[config.mk]
export PLATFORM = ihp-sg13g2
export DESIGN_NAME = morse_keyer
export DESIGN_NICKNAME = d
export VERILOG_FILES = /design/src/rtl/morse_pkg.sv /design/src/rtl/morse_rom.sv /design/src/rtl/morse_keyer.sv
export SDC_FILE = /design/constraint.sdc
export NUM_CORES = 1
export LEC_CHECK = 0
export BUFFER_PORTS_ARGS = -buffer_cell sg13g2_buf_2
export CAP_MARGIN = 20
export CELL_PAD_IN_SITES_DETAIL_PLACEMENT = 2
export CELL_PAD_IN_SITES_GLOBAL_PLACEMENT = 2
export CORE_MARGIN = 20
export CORE_UTILIZATION = 44
export CTS_CLUSTER_SIZE = 8
export DETAILED_ROUTE_END_ITERATION = 8
export PLACE_DENSITY_LB_ADDON = 0.1
export SYNTH_ARGS = -nofsm -noshare
export SYNTH_HDL_FRONTEND = slang
export SYNTH_HIERARCHICAL = 1
export SYNTH_SLANG_ARGS = --single-unit
[constraint.sdc]
create_clock -name clk -period 8.3 [get_ports clk]
set_input_delay 0.83 -clock clk [delete_from_list [all_inputs] [get_ports clk]]
set_output_delay 0.83 -clock clk [all_outputs]
set_load 0.02 [all_outputs]
[src/rtl/morse_pkg.sv]
// Shared types and constants for the Morse keyer and its character ROM.
// MORSE_KEYER_BKSP_EN adds the BKSP state used to key the 16-unit backspace mark.
package morse_pkg;

`ifdef MORSE_KEYER_BKSP_EN
    typedef enum logic [2:0] {IDLE, LOAD, MARK, ELEM_GAP, CHAR_GAP, SPACE, BKSP} state_t;
`else
    typedef enum logic [2:0] {IDLE, LOAD, MARK, ELEM_GAP, CHAR_GAP, SPACE} state_t;
`endif

    typedef struct packed {
        logic [2:0] len;
        logic [4:0] pattern;
    } code_t;

    localparam int BKSP_UNITS     = 16;
    localparam int CHAR_GAP_UNITS = 3;
    localparam int SPACE_UNITS    = 4;
    localparam int DASH_UNITS     = 3;
    localparam int DOT_UNITS      = 1;
    localparam int ELEM_GAP_UNITS = 1;
    localparam int MAX_UNITS      = BKSP_UNITS;

    // Elements are written right-aligned (1 = dash) and stored left-aligned so the next one is always pattern[4].
    function automatic code_t mk_code(input logic [2:0] len, input logic [4:0] bits);
        code_t c;
        c.len     = len;
        c.pattern = bits << (3'd5 - len);
        return c;
    endfunction

endpackage

[src/rtl/morse_rom.sv]
// Combinational ASCII-to-Morse lookup; lowercase letters fold onto uppercase.
// Backspace (0x08) is only recognised when MORSE_KEYER_BKSP_EN is defined.
module morse_rom
    import morse_pkg::*;
(
    input  logic [7:0] ascii_i,
    output logic       valid_o,
    output logic       is_space_o,
    output logic       is_bksp_o,
    output code_t      code_o
);

    logic [7:0] upper;

    always_comb begin
        upper = ascii_i;
        if (ascii_i >= 8'h61 && ascii_i <= 8'h7A) upper = ascii_i - 8'h20;
    end

    always_comb begin
        valid_o    = 1'b1;
        is_space_o = 1'b0;
        is_bksp_o  = 1'b0;
        code_o     = '0;
        case (upper)
            "A": code_o = mk_code(3'd2, 5'b00001);
            "B": code_o = mk_code(3'd4, 5'b01000);
            "C": code_o = mk_code(3'd4, 5'b01010);
            "D": code_o = mk_code(3'd3, 5'b00100);
            "E": code_o = mk_code(3'd1, 5'b00000);
            "F": code_o = mk_code(3'd4, 5'b00010);
            "G": code_o = mk_code(3'd3, 5'b00110);
            "H": code_o = mk_code(3'd4, 5'b00000);
            "I": code_o = mk_code(3'd2, 5'b00000);
            "J": code_o = mk_code(3'd4, 5'b00111);
            "K": code_o = mk_code(3'd3, 5'b00101);
            "L": code_o = mk_code(3'd4, 5'b00100);
            "M": code_o = mk_code(3'd2, 5'b00011);
            "N": code_o = mk_code(3'd2, 5'b00010);
            "O": code_o = mk_code(3'd3, 5'b00111);
            "P": code_o = mk_code(3'd4, 5'b00110);
            "Q": code_o = mk_code(3'd4, 5'b01101);
            "R": code_o = mk_code(3'd3, 5'b00010);
            "S": code_o = mk_code(3'd3, 5'b00000);
            "T": code_o = mk_code(3'd1, 5'b00001);
            "U": code_o = mk_code(3'd3, 5'b00001);
            "V": code_o = mk_code(3'd4, 5'b00001);
            "W": code_o = mk_code(3'd3, 5'b00011);
            "X": code_o = mk_code(3'd4, 5'b01001);
            "Y": code_o = mk_code(3'd4, 5'b01011);
            "Z": code_o = mk_code(3'd4, 5'b01100);
            "0": code_o = mk_code(3'd5, 5'b11111);
            "1": code_o = mk_code(3'd5, 5'b01111);
            "2": code_o = mk_code(3'd5, 5'b00111);
            "3": code_o = mk_code(3'd5, 5'b00011);
            "4": code_o = mk_code(3'd5, 5'b00001);
            "5": code_o = mk_code(3'd5, 5'b00000);
            "6": code_o = mk_code(3'd5, 5'b10000);
            "7": code_o = mk_code(3'd5, 5'b11000);
            "8": code_o = mk_code(3'd5, 5'b11100);
            "9": code_o = mk_code(3'd5, 5'b11110);
            8'h20: is_space_o = 1'b1;
`ifdef MORSE_KEYER_BKSP_EN
            8'h08: is_bksp_o = 1'b1;
`endif
            default: valid_o = 1'b0;
        endcase
    end

endmodule

[src/rtl/morse_keyer.sv]
// Morse keyer: accepts one ASCII character per handshake and keys sw_out (active-low).
// Defining MORSE_KEYER_BKSP_EN adds the 16-unit backspace mark for 0x08.
module morse_keyer
    import morse_pkg::*;
#(
    parameter int UNIT_BASE = 1350000
) (
    input  logic       clk,
    input  logic       reset,
    input  logic [7:0] ascii_in,
    input  logic       in_valid,
    output logic       in_ready,
    input  logic [2:0] speed,
    output logic       sw_out,
    output logic       busy,
    output logic       bad_char
);

    localparam int CNT_W = $clog2(MAX_UNITS * 8 * UNIT_BASE + 1);

    state_t           state_q, state_d;
    logic [CNT_W-1:0] unit_len_q, unit_len_d;
    logic [CNT_W-1:0] cnt_q, cnt_d;
    logic [CNT_W-1:0] limit;
    logic [7:0]       char_q, char_d;
    logic [4:0]       pat_q, pat_d;
    logic [2:0]       left_q, left_d;
    logic             sw_q, sw_d;
    logic [4:0]       units;
    logic             last;
    logic             rom_valid, rom_is_space, rom_is_bksp;
    code_t            rom_code;

    morse_rom u_rom (
        .ascii_i    (char_q),
        .valid_o    (rom_valid),
        .is_space_o (rom_is_space),
        .is_bksp_o  (rom_is_bksp),
        .code_o     (rom_code)
    );

    // Each timed state lasts a whole number of units; the counter spans the full state.
    always_comb begin
        units = 5'(ELEM_GAP_UNITS);
        case (state_q)
            MARK:     units = pat_q[4] ? 5'(DASH_UNITS) : 5'(DOT_UNITS);
            CHAR_GAP: units = 5'(CHAR_GAP_UNITS);
            SPACE:    units = 5'(SPACE_UNITS);
`ifdef MORSE_KEYER_BKSP_EN
            BKSP:     units = 5'(BKSP_UNITS);
`endif
            default:  units = 5'(ELEM_GAP_UNITS);
        endcase
    end

    assign limit = unit_len_q * CNT_W'(units);
    assign last  = (cnt_q == limit - CNT_W'(1));

    always_comb begin
        state_d    = state_q;
        unit_len_d = unit_len_q;
        char_d     = char_q;
        pat_d      = pat_q;
        left_d     = left_q;
        bad_char   = 1'b0;
        cnt_d      = last ? '0 : cnt_q + CNT_W'(1);
        case (state_q)
            IDLE: begin
                cnt_d = '0;
                if (in_valid) begin
                    state_d    = LOAD;
                    char_d     = ascii_in;
                    unit_len_d = CNT_W'(UNIT_BASE) * CNT_W'(4'd8 - {1'b0, speed});
                end
            end
            LOAD: begin
                cnt_d = '0;
`ifdef MORSE_KEYER_BKSP_EN
                if (!rom_valid) begin
                    bad_char = 1'b1;
                    state_d  = IDLE;
                end else if (rom_is_space) begin
                    state_d = SPACE;
                end else if (rom_is_bksp) begin
                    state_d = BKSP;
                end else begin
`else
                if (!rom_valid || rom_is_bksp) begin
                    bad_char = 1'b1;
                    state_d  = IDLE;
                end else if (rom_is_space) begin
                    state_d = SPACE;
                end else begin
`endif
                    state_d = MARK;
                    pat_d   = rom_code.pattern;
                    left_d  = rom_code.len;
                end
            end
            MARK: begin
                if (last) begin
                    if (left_q > 3'd1) begin
                        state_d = ELEM_GAP;
                        left_d  = left_q - 3'd1;
                        pat_d   = pat_q << 1;
                    end else begin
                        state_d = CHAR_GAP;
                    end
                end
            end
            ELEM_GAP: if (last) state_d = MARK;
            CHAR_GAP: if (last) state_d = IDLE;
            SPACE:    if (last) state_d = IDLE;
`ifdef MORSE_KEYER_BKSP_EN
            BKSP:     if (last) state_d = CHAR_GAP;
`endif
            default:  state_d = IDLE;
        endcase
        // Key down is decoded from the next state so sw_out changes on the same edge as the state.
        sw_d = (state_d != MARK);
`ifdef MORSE_KEYER_BKSP_EN
        if (state_d == BKSP) sw_d = 1'b0;
`endif
    end

    always_ff @(posedge clk or posedge reset) begin
        if (reset) begin
            state_q    <= IDLE;
            unit_len_q <= '0;
            cnt_q      <= '0;
            char_q     <= '0;
            pat_q      <= '0;
            left_q     <= '0;
            sw_q       <= 1'b1;
        end else begin
            state_q    <= state_d;
            unit_len_q <= unit_len_d;
            cnt_q      <= cnt_d;
            char_q     <= char_d;
            pat_q      <= pat_d;
            left_q     <= left_d;
            sw_q       <= sw_d;
        end
    end

    assign sw_out   = sw_q;
    assign busy     = (state_q != IDLE);
    assign in_ready = (state_q == IDLE);

endmodule

==> flow_summary.json, run 1 <==
{
  "layout_commonest_cell": "nand2_1",
  "dp_hpwl_um": 26380,
  "drc": 0,
  "grt.total_usage_pct": 9.965,
  "grt_pass1_vias": 7813,
  "report.final.slew_viol_count": 0,
  "num_vias": 7408,
  "core_mm2": 0.02826,
  "slew_headroom_pct": 80.15,
  "reg2reg_slack_ps": 3930,
  "hold_viol": 0,
  "clock_path_buffers": 2,
  "clock_sinks": 65,
  "fin_nets": 1049,
  "worst_ep_arrival_time_ps": 4540,
  "status": "finished with violations",
  "cts_tree": "built",
  "grtUsagemetal4_pct": 0.1193,
  "die_h_um": 210.5,
  "final-setup-viol-count": 0,
  "start_kind": "flip-flop",
  "ys_seq_elements": 65,
  "ios": 18,
  "crit_start": "state_q[2]",
  "cp_max_fo": 8,
  "max_freq_ghz": 0.2291,
  "use_metal2_pct": 26.00,
  "r2r-start": "state_q[2]",
  "maxCapViolCount": 0,
  "r2r-end": "cnt_q[5]",
  "violations": "max-fanout violations",
  "hold_buffers": 0,
  "cts_root_buf": "buf_8",
  "grt_max_degree": 17,
  "rr_worst_depth": 19,
  "drt_iter0_markers": 453,
  "cts_resized": 0,
  "synth_cell_type_count": 39,
  "syn_to_final_growth_pct": 4.556,
  "port_buffers": 17,
  "peakVddDrop_v": 0.002044,
  "fill_cells": 1954,
  "cts_made_buffers": 17,
  "start_util_pct": 45.24,
  "hold_path.class": "reg -> reg",
  "drv_fanout": 1,
  "n_tap_cell": 0,
  "rows": 44,
  "fin_total_pwr_uw": 851.8,
  "cp-end-kind": "flip-flop",
  "worst_pin_slew_ps": 497.7,
  "firstDrtPassIters": 5,
  "tns_ps": 0,
  "synth.avg_cell_area_um2": 12.81,
  "powerDensity_mw_per_mm2": 63.73,
  "yosysSeqAreaShare_pct": 24.91,
  "grtUsagemetal3_pct": 15.00,
  "ys_warn_count": 4,
  "postRouteAntennaNets": 0,
  "skew_ps": 6.550,
  "ys.flop_type": "dfrbpq_1",
  "drive_above_1_share_pct": 6.679,
  "critPathCapture": "cnt_q[5]",
  "period_needed_ps": 4365,
  "viasPerCell": 7.069,
  "required_ps": 8480,
  "rsz0062_at_grt": "false",
  "min_period_over_period_pct": 52.60,
  "busiest_layer": "Metal2",
  "critPathKind": "reg -> reg",
  "n_antenna_cell": 0,
  "worstHoldPathCells": 2,
  "netlist_instances": 998,
  "drt-total-wl_um": 33310,
  "htreeDepth": 4,
  "antenna_found_initial": 0,
  "insertion_delay_ps": 300,
  "cts_setup_buffers": 0,
  "grt_pass1_wl_um": 52710,
  "die_w_um": 210.5,
  "die_area_mm2": 0.04429,
  "grt_overflow": 0,
  "netlist_area_mm2": 0.01278,
  "clk_pin_slew_ps": 30,
  "syn-num-nets": 1012,
  "leakage_uw": 0.9637,
  "layout_common_cells": "nand2_1, o21ai_1, buf_1",
  "gp_congestion": 0.4954,
  "wl_per_cell_um": 31.78
}
cell type report:
| class | instances | area, um^2 | share of cell area [%] |
|---|---|---|---|
| clock buffers | 17 | 749.3 | 5.606 |
| repair buffers | 110 | 829.2 | 6.203 |
| clock inverters | 15 | 81.65 | 0.6108 |
| multi-input cells | 799 | 8290 | 62.02 |
| tie cells | 1 | 7.258 | 0.05430 |
| flip-flops and latches | 65 | 3184 | 23.82 |
| inverters | 41 | 225.0 | 1.683 |
worst max-delay path, cell delays in order (launching register included):
cell and delay (ps):
dfrbpq_1 260, buf_1 200, nand3b_1 210, a21oi_2 200, buf_1 180, a22oi_1 190
nand2_1 170, a221oi_1 380, xnor2_1 250, nor4_2 320, and4_1 250, buf_1 180
nand3_1 140, mux2_1 180, nor4_2 150, and4_1 320, or2_2 200, buf_1 190
buf_1 200, nor2_1 70
layer usage:
layer | up-vias | wire (um) | share of wire, %
Metal5 | - | 0 | 0
Metal3 | 159 | 14220 | 43
Metal4 | 0 | 775 | 2.3
Metal2 | 3614 | 18310 | 55
Metal1 | 3635 | - | -
kinds of logic after synthesis:
kind of cell	synth area share, %
other	0.05678
multiplexers	4.542
flip-flops	24.91
AND/OR/NAND/NOR	32.48
buffers and inverters	10.19
AO/OA/AOI/OAI	20.67
XOR/XNOR	7.154
power breakdown:
group | internal (uW) | switching [uW]
clock | 294 | 128
sequential | 417 | 0
combinational | 3.95 | 8.26
synthesized netlist by cell type (6+ instances only):
| library cell | n | area, um^2 |
|---|---|---|
| xnor2_1 | 43 | 624.2 |
| nand2_1 | 101 | 733.0 |
| or2_1 | 8 | 72.58 |
| nor2_2 | 23 | 250.4 |
| a221oi_1 | 30 | 435.5 |
| nor4_1 | 15 | 163.3 |
| nor2b_1 | 35 | 317.5 |
| dfrbpq_1 | 65 | 3184 |
| mux2_1 | 32 | 580.6 |
| and3_1 | 11 | 139.7 |
| nand3_1 | 48 | 435.5 |
| and4_1 | 9 | 130.6 |
| or3_1 | 6 | 76.20 |
| and2_1 | 23 | 208.7 |
| nand3b_1 | 14 | 177.8 |
| buf_8 | 12 | 283.0 |
| a22oi_1 | 38 | 412.2 |
| a21o_1 | 30 | 381.0 |
| xor2_1 | 20 | 290.3 |
| nand2b_1 | 27 | 244.9 |
| inv_1 | 40 | 217.7 |
| buf_2 | 14 | 127.0 |
| nor3_1 | 33 | 299.4 |
| nand4_1 | 24 | 261.3 |
| nor2_1 | 62 | 450.0 |
| o21ai_1 | 94 | 852.8 |
| buf_1 | 57 | 413.7 |
| a21oi_1 | 57 | 517.1 |
state kept, by name, indices dropped and copies added (netlist names):
signal	flops
cnt_q	28
sw_out	1
unit_len_q	17
left_q	3
char_q	8
state_q	3
pat_q	5
stage by stage:
stage	setup WS [ps]	hold slack, ps	cells	area (um^2)	util, %
after detailed placement	4018	282.5	1016	12540	44.36
after CTS	3954	290.5	1048	13370	47.30
after global routing	3553	313.5	1048	13370	47.30
after global placement	4306	276.3	1016	12540	44.36
after floorplan	5461	276.5	998	12780	-
final	3935	290.5	1048	13370	47.30
worst min-delay path by stage:
stage | startpoint | endpoint | slack, ps
final | unit_len_q[14] | unit_len_q[14] | 290
after global routing | unit_len_q[14] | unit_len_q[14] | 310
after CTS | unit_len_q[14] | unit_len_q[14] | 290
after detailed placement | unit_len_q[14] | unit_len_q[14] | 280
after global placement | unit_len_q[14] | unit_len_q[14] | 280
after floorplan | pat_q[0] | pat_q[0] | 280
(Power assumes the default switching activity.)
==> run 2: changes to the inputs <==
--- a/config.mk
+++ b/config.mk
@@ -10,7 +10,7 @@
 export CELL_PAD_IN_SITES_DETAIL_PLACEMENT = 2
 export CELL_PAD_IN_SITES_GLOBAL_PLACEMENT = 2
 export CORE_MARGIN = 20
-export CORE_UTILIZATION = 44
+export CORE_UTILIZATION = 37
 export CTS_CLUSTER_SIZE = 8
 export DETAILED_ROUTE_END_ITERATION = 8
 export PLACE_DENSITY_LB_ADDON = 0.1
==> constraint.sdc (replaced) <==
create_clock -name clk -period 3.8 [get_ports clk]
set_input_delay 0.38 -clock clk [delete_from_list [all_inputs] [get_ports clk]]
set_output_delay 0.38 -clock clk [all_outputs]
set_load 0.02 [all_outputs]
==> run 2 against run 1 <==
Against the previous run:
- the run still ends with max-fanout violations unresolved
- combinational power rose by 130%
- setup slack worse by 3700 ps
- clock skew up 3.2 ps
- register-to-register slack got worse by 3700 ps
- first-iteration DRC count fell by 0.44%
- via count up 1.2%
- die area up 15%
- final cell count is 2.7% higher
==> flow_summary.json, run 2 (synthesized netlist as in run 1, its figures left out) <==
{
  "grt_max_degree": 17,
  "drt_iter0_markers": 451,
  "fin_nets": 1077,
  "fin_cells": 1076,
  "worst_pin_slew_ps": 486.6,
  "timing.critical_path.buf_inv": 6,
  "top_regs": "cnt_q: 28 flops, unit_len_q: 17 flops, char_q: 8 flops",
  "powerDensity_mw_per_mm2": 137.0,
  "reg2reg_slack_ps": 200,
  "grt_pass1_vias": 7920,
  "die_w_um": 225.9,
  "crit_path_frequent_cell": "buf_1",
  "worst_ep_arrival_time_ps": 3790,
  "fill_cells": 2392,
  "gp_congestion": 0.4754,
  "cpMaxStageDelayCell": "dfrbpq_1",
  "layout_common_cells": "buf_1, nand2_1, o21ai_1",
  "drt-total-wl_um": 34770,
  "status": "finished with violations",
  "rows": 48,
  "wl_metal2_um": 19880,
  "clock_path_buffers": 2,
  "critPathKind": "reg -> reg",
  "skew_ps": 9.759,
  "seq_area_mm2": 0.003184,
  "slew_headroom_pct": 80.59,
  "drv_fanout": 1,
  "period_needed_ps": 3598,
  "dp_hpwl_um": 27910,
  "final-setup-viol-count": 0,
  "port_buffers": 17,
  "grt_pass1_wl_um": 55050,
  "peakVddDrop_v": 0.004222,
  "cts_made_buffers": 17,
  "multi_input_area_mm2": 0.008297,
  "max_freq_ghz": 0.2780,
  "die_h_um": 225.9,
  "grt_overflow": 0,
  "placed_cells": 1035,
  "ios": 18,
  "viasPerCell": 6.967,
  "core_mm2": 0.03362,
  "critPathTopFamily": "simple AND/OR/NAND/NOR gates",
  "clk_pin_slew_ps": 30,
  "hold_viol": 0,
  "cts_root_buf": "buf_8",
  "maxCapViolCount": 0,
  "dr_wl_metal3_um": 13960,
  "insertion_delay_ps": 310,
  "antenna_found_initial": 0,
  "report.final.slew_viol_count": 0,
  "postRouteAntennaNets": 0,
  "start_util_pct": 38.03,
  "hold_buffers": 0,
  "firstDrtPassIters": 5,
  "n_tap_cell": 0,
  "grt.total_usage_pct": 9.157,
  "wl_per_cell_um": 32.31,
  "cp_max_fo": 8,
  "cp-end-kind": "flip-flop",
  "num_vias": 7496,
  "utilization_pct": 40.45,
  "syn_to_final_growth_pct": 6.372,
  "drc": 0,
  "layout_commonest_cell": "buf_1",
  "min_period_over_period_pct": 94.68,
  "die_area_mm2": 0.05102,
  "cts_tree": "built",
  "cpPeakStageDelay_ps": 280,
  "n_antenna_cell": 0,
  "start_kind": "flip-flop",
  "metal4WireLength_um": 892,
  "top_register": "cnt_q",
  "leakage_uw": 1.273,
  "clock_sinks": 65,
  "required_ps": 3990,
  "dpl_worst_slack_ps": 11.08,
  "htreeDepth": 4,
  "largest_reg_flops": 28,
  "setup_ws_ps": 202.3,
  "drive_above_1_share_pct": 7.528,
  "hold_path.class": "in -> reg",
  "cp_cell_sequence": "buf_2, nor2b_2, a22oi_1, buf_1, buf_1, a21o_1, o21ai_1, buf_1, a21oi_1, xnor2_1, nor4_2, and4_1, buf_1, nand2_2, mux2_1, a221oi_1, and4_2, or2_2, buf_2, nor2_2",
  "violations": "max-fanout violations",
  "fin_total_pwr_uw": 1864
}
==> run 2: changes by cell type in the layout (fill, tap and decap cells not counted), sizes merged <==
cell / before / now
buf: 127 / 155
==> run 2: routing by layer <==
metal	share of wire [%]	global-route usage, %
Metal2	57	24.92
Metal3	40	13.01
Metal4	2.6	0.05153
Metal5	0.12	0
==> run 2: worst register-to-register path, delay by kind of cell, from the launching register on <==
kind	cells	stage delay (ps)
muxes	1	160
xor gates and xnor gates	1	170
DFF	1	280
AOI/OAI and AO/OA	5	680
buffers and inverters	6	890
and+or+nand+nor	7	1300
==> run 2: through the flow <==
| step | cell area (um^2) | hold slack [ps] | TNS (ps) |
|---|---|---|---|
| 4_1_cts | 13530 | 253.6 | 0 |
| 3_5_place_dp | 12680 | 302.3 | 0 |
| 3_3_place_gp | 12680 | 286.4 | 0 |
| 6_report | 13600 | 271.2 | 0 |
| 5_1_grt | 13600 | 236.7 | -138.1 |
| 2_1_floorplan | 12780 | 276.5 | 0 |
==> run 2: worst paths after layout <==
| check | cells past startpoint | endpoint | from |
|---|---|---|---|
| worst max register to register | 20 | cnt_q[19] | state_q[2] |
| worst max-delay path | 20 | cnt_q[19] | state_q[2] |
| worst min-delay path | 2 | char_q[5] | ascii_in[5] |
| worst min register to register | 2 | unit_len_q[7] | unit_len_q[7] |
| max in group asynchronous | 5 | unit_len_q[23] | reset |
| min in group asynchronous | 2 | cnt_q[2] | reset |
==> run 2: where the power goes <==
group | total, uW | switching (uW) | internal (uW)
clock | 925 | 282 | 642
combinational | 27.9 | 19.0 | 8.78
sequential | 911 | 0 | 911
==> run 2: area by class of cell <==
cell class,instances,area share [%]
multi-input cells,799,61.01
flip-flops and latches,65,23.42
repair buffers,138,7.752
clock buffers,17,5.510
inverters,41,1.654
clock inverters,15,0.6004
tie cells,1,0.05337
==> run 2: timing repair <==
item                       in CTS  in global routing
resized for setup               0                  4
pin swaps                       1                  4
setup endpoints to repair       3                 34
gates cloned                    0                  0
setup buffers                   2                  7
==> run 3: changes to the inputs <==
--- a/config.mk
+++ b/config.mk
@@ -10,7 +10,8 @@
 export CELL_PAD_IN_SITES_DETAIL_PLACEMENT = 2
 export CELL_PAD_IN_SITES_GLOBAL_PLACEMENT = 2
 export CORE_MARGIN = 20
-export CORE_UTILIZATION = 37
+export CORE_UTILIZATION = 38
+export CTS_BUF_LIST = sg13g2_buf_8
 export CTS_CLUSTER_SIZE = 8
 export DETAILED_ROUTE_END_ITERATION = 8
 export PLACE_DENSITY_LB_ADDON = 0.1
==> run 3 against run 2 <==
Against the previous run:
- the flow still finishes with violations (max-fanout violations)
- via count fell by 0.52%
- clock skew down 1.6 ps
- worst hold slack improved by 50 ps
- total power decreased by 19%
- sequential power hardly changed
- setup slack gained 35 ps
- design area is 1.8% lower
- clock power decreased by 37%
- combinational power fell by 4%
- fmax grew 0.98%
- count of clock-buffer cells in the layout unchanged
- sequential cell count unchanged
- critical path type unchanged
==> flow_summary.json, run 3 (synthesized netlist as in run 1, its figures left out) <==
{
  "die_w_um": 223.4,
  "skew_ps": 8.166,
  "start_util_pct": 39.35,
  "violations": "max-fanout violations",
  "timing.critical_path.buf_inv": 6,
  "num_vias": 7457,
  "cp_max_fo": 8,
  "cts_made_buffers": 17,
  "grt.total_usage_pct": 8.994,
  "peakVddDrop_v": 0.003669,
  "drive_above_1_share_pct": 7.537,
  "core_mm2": 0.03249,
  "grt_pass1_vias": 7886,
  "worst_ep_arrival_time_ps": 3660,
  "cts_root_buf": "buf_8",
  "fill_cells": 2329,
  "grt_pass1_wl_um": 53980,
  "reg2reg_slack_ps": 240,
  "dp_hpwl_um": 27230,
  "critPathTopFamily": "compound AO/OA/AOI/OAI gates",
  "required_ps": 3890,
  "leakage_uw": 1.210,
  "die_area_mm2": 0.04992,
  "cp_cell_sequence": "buf_1, buf_1, nor2b_2, a21oi_2, a22oi_1, o21ai_1, buf_1, a21oi_1, xnor2_1, nor4_2, and4_1, buf_1, a21oi_1, a21o_1, nor4_2, and4_1, buf_2, buf_1, xnor2_1, a221oi_1",
  "cpPeakStageDelay_ps": 260,
  "powerDensity_mw_per_mm2": 113.6,
  "hold_slack_ps": 321.0,
  "n_tap_cell": 0,
  "utilization_pct": 41.10,
  "syn_to_final_growth_pct": 4.442,
  "cp-end-kind": "flip-flop",
  "layout_commonest_cell": "buf_1",
  "critPathKind": "reg -> reg",
  "clock_path_buffers": 2,
  "cts_tree": "built",
  "setup_ws_ps": 237.3,
  "antenna_found_initial": 0,
  "drt_iter0_markers": 331,
  "worst_pin_slew_ps": 491.2,
  "tns_ps": 0,
  "top_regs": "cnt_q: 28 flops, unit_len_q: 17 flops, char_q: 8 flops",
  "viasPerCell": 6.854,
  "fin_total_pwr_uw": 1517,
  "hold_buffers": 0,
  "clock_sinks": 65,
  "min_period_over_period_pct": 93.75,
  "grt_max_degree": 17,
  "postRouteAntennaNets": 0,
  "clk_pin_slew_ps": 30,
  "maxCapViolCount": 0,
  "status": "finished with violations",
  "period_needed_ps": 3563,
  "final-setup-viol-count": 0,
  "wl_per_cell_um": 31.27,
  "die_h_um": 223.4,
  "fin_nets": 1089,
  "max_freq_ghz": 0.2807,
  "crit_path_frequent_cell": "buf_1",
  "largest_reg_flops": 28,
  "insertion_delay_ps": 240,
  "drv_fanout": 1,
  "drc": 0,
  "dpl_worst_slack_ps": 83.44,
  "grt_overflow": 0,
  "cpMaxStageDelayCell": "a21oi_2",
  "report.final.slew_viol_count": 0,
  "slew_headroom_pct": 80.41,
  "htreeDepth": 4,
  "n_antenna_cell": 0,
  "hold_path.class": "reg -> reg",
  "ios": 18,
  "port_buffers": 17,
  "top_register": "cnt_q",
  "layout_common_cells": "buf_1, nand2_1, o21ai_1",
  "start_kind": "flip-flop",
  "rows": 47,
  "rsz0062_at_grt": "false",
  "gp_congestion": 0.4914,
  "hold_viol": 0,
  "drt-total-wl_um": 34020,
  "firstDrtPassIters": 4
}
==> run 3: metal layers <==
| metal | track usage [%] | vias to the layer above | wire [um] |
|---|---|---|---|
| Metal5 | 0 | - | 9 |
| Metal4 | 0 | 2 | 617 |
| Metal3 | 14.39 | 120 | 15230 |
| Metal2 | 22.46 | 3608 | 18160 |
| Metal1 | - | 3727 | - |
==> run 3: report_power, final <==
part           internal (uW)  switching (uW)
clock                    337             241
sequential               910               0
combinational           8.78            17.8
==> run 3: final cells by class <==
| class | instances | area (um^2) | share of cell area, % |
|---|---|---|---|
| clock buffer | 17 | 401.0 | 3.003 |
| clock inverter | 15 | 81.65 | 0.6115 |
| inverter | 41 | 225.0 | 1.685 |
| multi-input combinational | 799 | 8294 | 62.11 |
| sequential | 65 | 3184 | 23.85 |
| tie | 1 | 7.258 | 0.05436 |
| timing repair buffer | 150 | 1159 | 8.683 |
==> run 3: tightest hold or removal path, stage by stage (launching register included) <==
cell	delay, ps
dfrbpq_1	180
inv_1	40
o21ai_1	70
==> run 3: worst paths after layout <==
kind / startpoint / end / cells past startpoint
setup / recovery: state_q[2] / sw_out / 20
hold reg to reg: pat_q[0] / pat_q[0] / 2
min in group asynchronous: reset / cnt_q[2] / 2
setup reg to reg: state_q[2] / sw_out / 20
hold / removal: pat_q[0] / pat_q[0] / 2
max in group asynchronous: reset / unit_len_q[5] / 6
==> run 3: stage by stage <==
step,cells,cell area [um^2]
after global placement,1036,12680
final,1088,13350
after CTS,1068,13170
after global routing,1088,13350
after floorplan,998,12780
after detailed placement,1036,12680
==> run 3: repair_timing <==
item / in CTS / in global routing
setup endpoints to repair: 0 / 29
gates resized for setup: 0 / 3
hold endpoints to repair: 0 / 0
setup buffers: 0 / 20
